--- config.mk ---
export PLATFORM = asap7
export DESIGN_NAME = hw_demux_fifo
export DESIGN_NICKNAME = d
export VERILOG_FILES = /design/src/rtl/hw_demux_fifo.sv
export SDC_FILE = /design/constraint.sdc
export NUM_CORES = 1
export LEC_CHECK = 0
export BUFFER_PORTS_ARGS = -buffer_cell BUFx4_ASAP7_75t_R
export CAP_MARGIN = 25
export CORE_ASPECT_RATIO = 0.7
export CORE_MARGIN = 0.75
export CORE_UTILIZATION = 50
export CORNER = WC
export DETAILED_ROUTE_END_ITERATION = 16
export GPL_TIMING_DRIVEN = 0
export PLACE_DENSITY = 0.73
export SYNTH_ARGS = -nofsm -noshare
export SYNTH_HDL_FRONTEND = slang
export SYNTH_SLANG_ARGS = --single-unit
export TNS_END_PERCENT = 20
--- constraint.sdc ---
# times in ps, capacitances in fF
create_clock -name clk -period 405 [get_ports clk]
set_input_delay 0 -clock clk [delete_from_list [all_inputs] [get_ports clk]]
set_output_delay 0 -clock clk [all_outputs]
set_load 0.5 [all_outputs]
--- src/rtl/hw_demux_fifo.sv ---
// hw_demux_fifo: steers each input word to out0, out1, both or neither,
// with an independent DEPTH-entry FIFO and valid/ready handshake per output.
module hw_demux_fifo #(
    parameter int WIDTH = 3,
    parameter int DEPTH = 2,
    parameter int CW    = 8
) (
    input  logic             clk,
    input  logic             rst_n,
    input  logic [WIDTH-1:0] din,
    input  logic [1:0]       sel,
    input  logic             in_valid,
    output logic             in_ready,
    output logic [WIDTH-1:0] dout0,
    output logic             dout0_valid,
    input  logic             dout0_ready,
    output logic [WIDTH-1:0] dout1,
    output logic             dout1_valid,
    input  logic             dout1_ready,
    output logic [CW-1:0]    drop_cnt
);
    localparam int AW = $clog2(DEPTH);

    logic [1:0]       full, vld, push, pop, rdy;
    logic [WIDTH-1:0] head [2];
    logic             acc;
    logic [CW-1:0]    drop_q, drop_d;

    // Full comes from registered counts only, so in_ready never sees dout*_ready.
    assign in_ready = (sel == 2'd3) ? 1'b1 :
                      (sel == 2'd2) ? !full[0] && !full[1] :
                      (sel == 2'd1) ? !full[1] : !full[0];
    assign acc     = in_valid && in_ready;
    assign push[0] = acc && (sel == 2'd0 || sel == 2'd2);
    assign push[1] = acc && (sel == 2'd1 || sel == 2'd2);
    assign rdy     = {dout1_ready, dout0_ready};
    assign pop     = vld & rdy;
    assign drop_d  = (acc && sel == 2'd3 && drop_q != '1) ? drop_q + CW'(1) : drop_q;

    for (genvar g = 0; g < 2; g++) begin : g_fifo
        logic [WIDTH-1:0] mem_q [DEPTH];
        logic [AW-1:0]    rd_q, wr_q;
        logic [AW:0]      cnt_q, cnt_d;
        assign cnt_d   = cnt_q + (AW+1)'(push[g]) - (AW+1)'(pop[g]);
        assign full[g] = cnt_q == (AW+1)'(DEPTH);
        assign vld[g]  = cnt_q != '0;
        assign head[g] = mem_q[rd_q];
        always_ff @(posedge clk) begin
            if (!rst_n) begin
                mem_q <= '{default: '0};
                rd_q  <= '0;
                wr_q  <= '0;
                cnt_q <= '0;
            end else begin
                if (push[g]) begin
                    mem_q[wr_q] <= din;
                    wr_q        <= wr_q + AW'(1);
                end
                if (pop[g]) rd_q <= rd_q + AW'(1);
                cnt_q <= cnt_d;
            end
        end
    end

    always_ff @(posedge clk) begin
        if (!rst_n) drop_q <= '0;
        else        drop_q <= drop_d;
    end

    assign dout0       = head[0];
    assign dout1       = head[1];
    assign dout0_valid = vld[0];
    assign dout1_valid = vld[1];
    assign drop_cnt    = drop_q;
endmodule

# Word level (Yosys, flattened, before mapping)
# Index checks and enable logic that the tools add are counted.
# totals
regBits	28
inputBits	10
wordCells	67
# op_classes
add_sub_neg	9
order_cmp	6
n_eq_ne	6
mux	15
bitwise_logic	5
reduce_logical	15
# ops
operator	count
two-way mux 3 bit	8
bitwise mux 6 bit	2
adder 8 x 1 -> 8 bit (second input constant)	1
equality test 2 bit (second input constant)	4
greater-or-equal comparator 2 bit (second input constant)	4
logical AND 1 bit	8
inequality test 8 bit (second input constant)	1
inverter 1 -> 2 bit	4
demux 3 bit (select 1 bit)	2
adder 1 bit (second input constant)	4
adder 2 x 1 -> 2 bit	2
less-than comparator 2 x 1 -> 1 bit (second input constant)	2
nonzero test 2 bit	2
subtractor 2 x 1 -> 2 bit	2
two-way mux 1 bit	3
bitwise AND 2 bit	1
equality test 2 x 1 -> 1 bit (second input constant)	1
logical NOT 1 bit	2
logical NOT 2 bit	1
logical OR 1 bit	2

# Longest topological paths before layout
# Gate-level depths: netlist (run 1).
# depth
ltp_word	9
ltp_mapped	6

# Least setup slack after synthesis (run 1)
# Ideal clock, no wire load.
# synth_path
kind	register -> register
from	register drop_q[2], in the netlist drop_cnt[2]
to	register drop_q[6], in the netlist drop_cnt[6]
setup_ps	7.9
t_arrival_ps	366.4
required_ps	397.1
path_slack_ps	30.6
path_stages_with_launch	6
path_buffers	1
synth_period_minus_slack_ps	374.4
cell_sequence	DFFHQNx1 OR5x1 OR3x1 OR2x2 OA211x2 BUFx6f
# synth_via
elab_chain_len	2
# synth_lines
item	line_no	text
from (decl)	27	logic [CW-1:0] drop_q, drop_d;
from (signal assigned)	67	else drop_q <= drop_d;
branches (longest 2 deep; another with adder 8 x 1 -> 8 bit)	n/a	
# Parallel ways; which one is timed is not known.
# A chain may end at the register's enable or synchronous reset.

# Worst setup path after layout (run 1)
# Ends and elaborated chain as after synthesis.

==> impl_metrics.py, run 1 <==
metrics = {
    "power_and_ir_drop": {
        "leakagePower_nw": 399,
        "swShare_pct": 27.7,
        "ir_drop_uv": 1560,
        "p_int_uw": 95.4,
        "p_sw_uw": 36.7,
        "p_per_area_nw_per_um2": 4530,
        "p_comb_share_pct": 26.2,
        "pwr-share-seq_pct": 53.4,
        "clkPwrFrac_pct": 20.5,
    },
    "setup_path": {
        "cp_top_family": "simple AND/OR/NAND/NOR gates",
        "crit_fanout": 6,
        "critical-path-max-stage-delay_ps": 116,
        "crit_buf_inv": 1,
        "cp.required_ps": 492,
        "critPathSlowestCell": "DFFHQNx1",
        "crit_chain": "OR5x1 -> OR3x1 -> OR2x2 -> OA211x2 -> BUFx6f",
        "worstSetupEndpointType": "register",
        "crit_arrival_ps": 483,
        "critPathLaunchType": "register",
        "critPathKind": "reg2reg",
    },
    "yosys": {
        "synth_cells": 201,
        "mappedNetlistArea_um2": 24.1,
        "synthesis.nets": 211,
        "synth_seq_cells": 28,
        "ys_warn_count": 1,
        "syn_area_per_cell_um2": 0.120,
        "synth.yosys.seq_area_share_pct": 33.9,
        "ys_types": 29,
    },
    "drt": {
        "routed_wl_um": 442,
        "routedWlPerCell_um": 1.54,
        "via_count": 1878,
        "drt-initial-drc-count": 56,
        "vias_per_cell": 6.54,
        "first_pass_iters": 2,
        "route.detailed.drc": 0,
        "postRouteAntennaNets": 0,
    },
    "sta": {
        "clock_skew_ps": 7.97,
        "slew_viol_final": 0,
        "setup_viol": 0,
        "period_needed_ps": 397,
        "timing.slew.headroom_pct": 70.6,
        "fmax_ghz": 2.52,
        "period_share_pct": 97.9,
        "hold_violations": 0,
        "tightest_slew_ps": 94.1,
    },
    "clocking": {
        "clock-root-buffer": "BUFx2",
        "cts_num_sinks": 28,
        "clk_latency_ps": 80,
        "cts_buffers": 3,
        "htreeDepth": 1,
        "clock_path_buffers": 2,
        "clkSlewWorstSetupHoldPaths_ps": 77,
        "tritoncts": "built",
    },
    "cells_and_area": {
        "synthToLayoutAreaGrowth_pct": 21.3,
        "drive_gt1_share_pct": 47.8,
        "multi_input_area_um2": 12.8,
        "fillers": 280,
        "final_core_util_pct": 62.5,
        "regArea_um2": 8.16,
        "nNetsFinal": 256,
        "final_area_um2": 29.3,
        "n_antenna_cell": 0,
    },
    "global_route": {
        "grt_pass1_vias": 1679,
        "grt_max_degree": 17,
        "groute.usage.overall_pct": 7.81,
        "grt_pass1_wl_um": 725,
        "grt_overflow_total": 0,
    },
    "die": {
        "design.portCount": 27,
        "die_area_um2": 71.6,
        "die_h_um": 7.31,
        "fp-row-count": 21,
        "coreArea_um2": 46.8,
        "start_util_pct": 51.5,
        "fp.dieW_um": 9.80,
    },
    "min_path": {
        "hold_class": "in2reg",
    },
    "outcome": {
        "status": "finished, final reports clean",
    },
    "placed_design": {
        "portBuffers": 24,
        "place_congestion": 0.543,
        "place_area_um2": 27.8,
        "dp_hpwl_um": 335,
    },
    "flow_run": {
        "max_cap_viol_count": 0,
    },
}
-- per-stage QoR --
stage | hold WS, ps | power [mW] | worst slack (ps) | instances | setup TNS, ps
3_5_place_dp | 69.6 | 0.106 | 16.1 | 267 | 0
4_1_cts | 4.46 | 0.132 | 1.20 | 282 | 0
3_3_place_gp | 69.3 | 0.106 | 15.4 | 267 | 0
2_1_floorplan | 20.8 | 0.0966 | 30.6 | 201 | 0
5_1_grt | 3.38 | 0.137 | -0.0581 | 287 | -0.0581
6_report | 6.44 | 0.133 | 8.41 | 287 | 0
-- tightest hold or removal path: stages --
cell	delay [ps]
BUFx2	19
BUFx4	36
INVx1	15
AO21x1	27
AND4x1	23
-- logic make-up (layout without fill, tap and decap cells) --
group | count (synthesis) | count (layout) | synth area share [%]
AO/OA/AOI/OAI | 53 | 53 | 25.8
XOR/XNOR | 4 | 4 | 2.66
buffers and inverters | 53 | 97 | 12.9
flip-flops | 28 | 28 | 33.9
AND/OR/NAND/NOR | 63 | 63 | 24.7
-- power by group through the flow --
stage | Combinational (mW) | Sequential (mW) | Clock [mW]
global route | 0.0365 | 0.0711 | 0.0296
detailed placement | 0.0326 | 0.0734 | 0
CTS | 0.0341 | 0.0708 | 0.0275
floorplan | 0.0235 | 0.0731 | 0
finish | 0.0347 | 0.0707 | 0.0272
global placement | 0.0324 | 0.0734 | 0
-- synthesized netlist by cell type, drive strengths merged --
| master | n | area [µm²] |
|---|---|---|
| OR3 | 5 | 0.437 |
| AO211 | 2 | 0.467 |
| XNOR2 | 3 | 0.481 |
| XOR2 | 1 | 0.160 |
| OAI21 | 1 | 0.117 |
| AO22 | 1 | 0.131 |
| AND2 | 7 | 0.612 |
| NOR3 | 1 | 0.160 |
| BUF | 22 | 1.76 |
| INV | 31 | 1.36 |
| OA211 | 19 | 2.22 |
| OA31 | 1 | 0.219 |
| NOR2 | 2 | 0.175 |
| AND4 | 2 | 0.204 |
| DFFHQN | 28 | 8.16 |
| OR4 | 12 | 1.24 |
| AOI21 | 5 | 0.583 |
| AO221 | 1 | 0.146 |
| AO21 | 9 | 0.787 |
| AND3 | 14 | 1.22 |
| OA21 | 13 | 1.33 |
| AO31 | 1 | 0.233 |
| NAND2 | 14 | 1.22 |
| OR5 | 3 | 0.350 |
| NAND3 | 1 | 0.160 |
| OR2 | 2 | 0.175 |
-- layout by cell type (no fill, tap or decap), types with 2 or more instances in the layout --
cell type  Yosys  final
OR3x1          5      5
NAND2x1       14     14
OR4x1         11     11
XNOR2x2        3      3
AND2x2         7      7
OR5x1          3      3
BUFx4          0     24
AO211x2        2      2
NOR2x1         2      2
BUFx6f         2      2
AOI21x1        5      5
AND4x1         2      2
OR2x2          2      2
OA21x2        13     13
AND3x1        14     14
BUFx2         19     38
AO21x1         9      9
INVx1         31     30
DFFHQNx1      28     28
OA211x2       19     19
-- layout make-up --
cell class                      instances  share of cell area (%)
Sequential cell                        28                    27.9
Buffer                                 22                    6.03
Clock inverter                          1                   0.249
Clock buffer                            3                   0.747
Multi-Input combinational cell        120                    43.8
Timing Repair Buffer                   40                    12.4
Tap cell                               42                    4.19
Inverter                               31                    4.68
-- final timing paths --
path	endpoint	depth (start not counted)	slack, ps	start
setup / recovery	drop_cnt[6]	5	8	drop_cnt[2]
hold / removal	g_fifo[1].cnt_q[1]	5	6	dout1_ready
setup reg to reg	drop_cnt[6]	5	8	drop_cnt[2]
hold reg to reg	drop_cnt[7]	1	84	drop_cnt[7]
-- timing repair --
item                                    CTS  global route
setup buffers                             0             5
endpoints found under the hold margin    11             0
gates resized for setup                   0             1
endpoints found under the setup margin    0             2
hold buffers                             11             0
-- sequential cells by signal, indices dropped and copies added, names as in the netlist --
signal / flops
g_fifo.mem_q: 12
drop_cnt: 8
g_fifo.cnt_q: 4
g_fifo.rd_q: 2
g_fifo.wr_q: 2
-- layer usage --
layer / wire length [µm] / vias up / track usage, %
M4: 42 / 25 / 2.70
M5: 11 / 0 / 1.72
M7: 0 / - / 0
M6: 0 / 0 / 0
M1: - / 774 / -
M2: 202 / 964 / 20.1
M3: 185 / 115 / 13.5
Power figures use the tool's default switching activity.
==> run 2, diff against run 1 <==
--- a/config.mk
+++ b/config.mk
@@ -12,7 +12,6 @@
 export CORE_UTILIZATION = 50
 export CORNER = WC
 export DETAILED_ROUTE_END_ITERATION = 16
-export GPL_TIMING_DRIVEN = 0
 export PLACE_DENSITY = 0.73
 export SYNTH_ARGS = -nofsm -noshare
 export SYNTH_HDL_FRONTEND = slang
==> impl_metrics.py, run 2 (same netlist as run 1, synthesis figures left out) <==
metrics = {
    "placed_design": {
        "place_congestion": 0.548,
        "dp_hpwl_um": 325,
        "place_area_um2": 26.6,
        "dp_slack_ps": 46.7,
        "dp.cells": 252,
        "portBuffers": 26,
    },
    "sta": {
        "setup_viol": 0,
        "slew_viol_final": 0,
        "timing.slew.headroom_pct": 64.1,
        "setup_slack_ps": 27.1,
        "period_share_pct": 93.3,
        "rsz0062_at_grt": "false",
        "period_needed_ps": 378,
        "fin_hold_ws_ps": 12.4,
        "fin_tns_setup_ps": 0,
        "fmax_ghz": 2.65,
        "hold_violations": 0,
        "clock_skew_ps": 10.0,
        "tightest_slew_ps": 115,
    },
    "drt": {
        "postRouteAntennaNets": 0,
        "routed_wl_um": 421,
        "drt-initial-drc-count": 52,
        "route.detailed.drc": 0,
        "routedWlPerCell_um": 1.55,
        "vias_per_cell": 6.63,
        "first_pass_iters": 4,
        "via_count": 1802,
    },
    "die": {
        "die_area_um2": 71.6,
        "die_h_um": 7.31,
        "fp.dieW_um": 9.80,
        "fp-row-count": 21,
        "design.portCount": 27,
        "start_util_pct": 51.5,
        "coreArea_um2": 46.8,
    },
    "cells_and_area": {
        "largest_reg_flops": 12,
        "layout_commonest_cell": "INVx1",
        "final_core_util_pct": 59.9,
        "nNetsFinal": 241,
        "mostFrequentLayoutCells": "INVx1 (31), DFFHQNx1 (28), BUFx4 (26)",
        "drive_gt1_share_pct": 43.9,
        "final_cells": 272,
        "synthToLayoutAreaGrowth_pct": 16.3,
        "max_flop_register": "g_fifo.mem_q",
        "final_area_um2": 28.1,
        "n_antenna_cell": 0,
    },
    "setup_path": {
        "rr_worst_depth": 4,
        "cp.required_ps": 405,
        "crit_arrival_ps": 378,
        "r2r_end": "drop_cnt[3]",
        "rrSetupSlack_ps": 35,
        "crit_fanout": 5,
        "critPathKind": "reg2out",
        "worstSetupEndpointType": "primary output",
        "r2r-start": "drop_cnt[0]",
        "critPathLaunchType": "register",
    },
    "clocking": {
        "cts.repair.resized": 0,
        "clock_path_buffers": 2,
        "cts_buffers": 3,
        "clock-root-buffer": "BUFx2",
        "cts_num_sinks": 28,
        "cts_setup_buffers": 0,
        "tritoncts": "built",
        "postCtsHoldBufs": 16,
        "clkSlewWorstSetupHoldPaths_ps": 71,
        "clk_latency_ps": 79,
        "htreeDepth": 1,
    },
    "min_path": {
        "hold_path_depth": 5,
        "min_to": "g_fifo[1].cnt_q[1]",
        "worstHoldStart": "dout1_ready",
        "hold_class": "in2reg",
    },
    "power_and_ir_drop": {
        "ir_drop_uv": 2270,
        "leakagePower_nw": 365,
        "p_per_area_nw_per_um2": 4630,
        "power.total_uw": 130,
    },
    "flow_run": {
        "max_cap_viol_count": 0,
    },
    "outcome": {
        "status": "finished, final reports clean",
    },
    "global_route": {
        "grt_pass1_wl_um": 697,
        "grt_overflow_total": 0,
        "groute.usage.overall_pct": 7.55,
        "grt_max_degree": 26,
        "grt_pass1_vias": 1597,
    },
}
run 2: cell count changes in the layout (fill, tap and decap cells not counted), sizes merged:
cell,previous run,this run
BUF,65,50
run 2: worst max-delay path, stage by stage (launching register included):
cell      delay (ps)
DFFHQNx1         115
INVx1             36
OR3x1             70
AND2x2            42
BUFx4             38
run 2: report_power, final:
| part | internal, mW | switching [mW] | total [mW] |
|---|---|---|---|
| logic | 0.0186 | 0.0131 | 0.0320 |
| registers | 0.0684 | 0.00288 | 0.0714 |
| clock network | 0.00696 | 0.0193 | 0.0263 |
run 2: how the worst max path moves through the flow:
stage               slack, ps           to                from
floorplan                  31  drop_cnt[6]         drop_cnt[2]
global placement           52  drop_cnt[1]         drop_cnt[3]
detailed placement         47  drop_cnt[1]         drop_cnt[3]
CTS                        24     in_ready  g_fifo[0].cnt_q[0]
global route                6     in_ready  g_fifo[0].cnt_q[0]
finish                     27     in_ready  g_fifo[0].cnt_q[0]
run 2: layout make-up:
class / count / area, µm²
clock buffer: 3 / 0.219
clock inverter: 1 / 0.0729
fill: 256 / 18.8
inverter: 31 / 1.36
multi-input combinational: 120 / 12.8
sequential: 28 / 8.16
tap: 42 / 1.22
timing repair buffer: 47 / 4.18
run 2: metal layers:
layer	global-route usage [%]	wire (µm)	vias up
M1	-	-	744
M2	19.0	188	924
M7	0	0	-
M3	13.8	184	116
M6	0	0	0
M5	1.27	8	0
M4	2.59	39	18
==> run 3, diff against run 2 <==
--- a/config.mk
+++ b/config.mk
@@ -12,7 +12,8 @@
 export CORE_UTILIZATION = 50
 export CORNER = WC
 export DETAILED_ROUTE_END_ITERATION = 16
-export PLACE_DENSITY = 0.73
+export PLACE_DENSITY = 0.75
+export SLEW_MARGIN = 25
 export SYNTH_ARGS = -nofsm -noshare
 export SYNTH_HDL_FRONTEND = slang
 export SYNTH_SLANG_ARGS = --single-unit
==> impl_metrics.py, run 3 (same netlist as run 1, synthesis figures left out) <==
metrics = {
    "drt": {
        "first_pass_iters": 2,
        "postRouteAntennaNets": 0,
        "route.detailed.drc": 0,
        "routed_wl_um": 417,
        "vias_per_cell": 6.59,
        "via_count": 1793,
        "routedWlPerCell_um": 1.53,
        "drt-initial-drc-count": 40,
    },
    "cells_and_area": {
        "layout_commonest_cell": "INVx1",
        "n_antenna_cell": 0,
        "mostFrequentLayoutCells": "INVx1 (31), DFFHQNx1 (28), BUFx4 (26)",
        "fillers": 255,
        "drive_gt1_share_pct": 43.9,
        "largest_reg_flops": 12,
        "max_flop_register": "g_fifo.mem_q",
        "synthToLayoutAreaGrowth_pct": 16.5,
        "nNetsFinal": 241,
    },
    "power_and_ir_drop": {
        "power.total_uw": 132,
        "ir_drop_uv": 2080,
        "p_per_area_nw_per_um2": 4700,
        "leakagePower_nw": 366,
    },
    "clocking": {
        "htreeDepth": 1,
        "clock-root-buffer": "BUFx2",
        "cts_num_sinks": 28,
        "clk_latency_ps": 78,
        "clkSlewWorstSetupHoldPaths_ps": 73,
        "cts_buffers": 3,
        "clock_path_buffers": 2,
        "tritoncts": "built",
    },
    "die": {
        "die_h_um": 7.31,
        "die_area_um2": 71.6,
        "fp.dieW_um": 9.80,
        "fp-row-count": 21,
        "coreArea_um2": 46.8,
        "design.portCount": 27,
        "start_util_pct": 51.5,
    },
    "outcome": {
        "status": "finished, final reports clean",
    },
    "placed_design": {
        "place_congestion": 0.541,
        "dp_hpwl_um": 313,
        "portBuffers": 26,
    },
    "sta": {
        "slew_viol_final": 0,
        "clock_skew_ps": 8.08,
        "setup_viol": 0,
        "timing.slew.headroom_pct": 62.3,
        "period_share_pct": 94.2,
        "hold_violations": 0,
        "fmax_ghz": 2.62,
        "fin_tns_setup_ps": 0,
        "rsz0062_at_grt": "false",
        "period_needed_ps": 382,
        "tightest_slew_ps": 121,
    },
    "setup_path": {
        "crit_arrival_ps": 382,
        "endpoint": "in_ready",
        "critPathKind": "reg2out",
        "worstSetupEndpointType": "primary output",
        "r2r_end": "drop_cnt[1]",
        "rrSetupSlack_ps": 35,
        "critPathLaunchType": "register",
        "critPathLaunch": "g_fifo[0].cnt_q[1]",
        "rr_worst_depth": 4,
        "r2r-start": "drop_cnt[3]",
        "crit_fanout": 5,
        "cp.required_ps": 405,
    },
    "global_route": {
        "grt_max_degree": 27,
        "grt_overflow_total": 0,
        "groute.usage.overall_pct": 7.57,
        "grt_pass1_wl_um": 698,
        "grt_pass1_vias": 1567,
    },
    "min_path": {
        "hold_path_depth": 5,
        "hold_class": "in2reg",
    },
    "flow_run": {
        "max_cap_viol_count": 0,
    },
}
run 3: cell types whose count changed in the layout (fill, tap and decap cells not counted), sizes merged:
cell and change:
INV -1, BUF +1
run 3: power by group:
group / internal (mW) / switching [mW]
combinational: 0.0185 / 0.0132
clock: 0.00952 / 0.0192
sequential: 0.0684 / 0.00271
run 3: what timing repair did:
item	in CTS	in global routing
gates resized for setup	0	0
hold buffers	12	3
setup buffers	0	0
endpoints found under the hold margin	13	6
run 3: worst min-delay path by stage:
stage | slack, ps | start | endpoint
final | 6 | dout1_ready | g_fifo[1].cnt_q[1]
after global routing | 4 | dout1_ready | g_fifo[1].cnt_q[1]
after CTS | 0.07 | din[0] | g_fifo[1].mem_q[3]
after detailed placement | 69 | dout1_ready | g_fifo[1].rd_q
after global placement | 69 | dout1_ready | g_fifo[1].rd_q
after floorplan | 21 | rst_n | drop_cnt[7]
run 3: per-layer routing:
metal,track usage [%],wire length (µm),part of all wire [%],up-vias
M1,-,-,-,744
M5,1.78,12,2.9,0
M7,0,0,0,-
M4,2.65,36,8.6,17
M2,19.1,191,46,937
M3,13.4,177,42,95
M6,0,0,0,0
run 3: worst max-delay path: stages, from the launching register on:
cell	delay (ps)
DFFHQNx1	115
BUFx2	50
OR3x1	61
AND2x2	40
BUFx4	38
run 3: cell type report:
class | instances | area (µm²) | share of cell area [%]
tap | 42 | 1.22 | 4.36
inverter | 31 | 1.36 | 4.83
clock buffer | 4 | 0.335 | 1.19
timing repair buffer | 47 | 4.18 | 14.9
sequential | 28 | 8.16 | 29.1
multi-input combinational | 120 | 12.8 | 45.7
run 3: through the flow:
stage	utilization (%)	setup WS (ps)	cell area (µm²)	hold WS, ps	cells
CTS	59.5	22.4	27.9	0.0664	269
global route	60.0	6.30	28.1	3.63	272
detailed placement	56.9	44.1	26.7	69.1	253
finish	60.0	23.4	28.1	6.35	272
global placement	56.9	48.6	26.7	68.6	253
floorplan	-	30.6	24.1	20.8	201
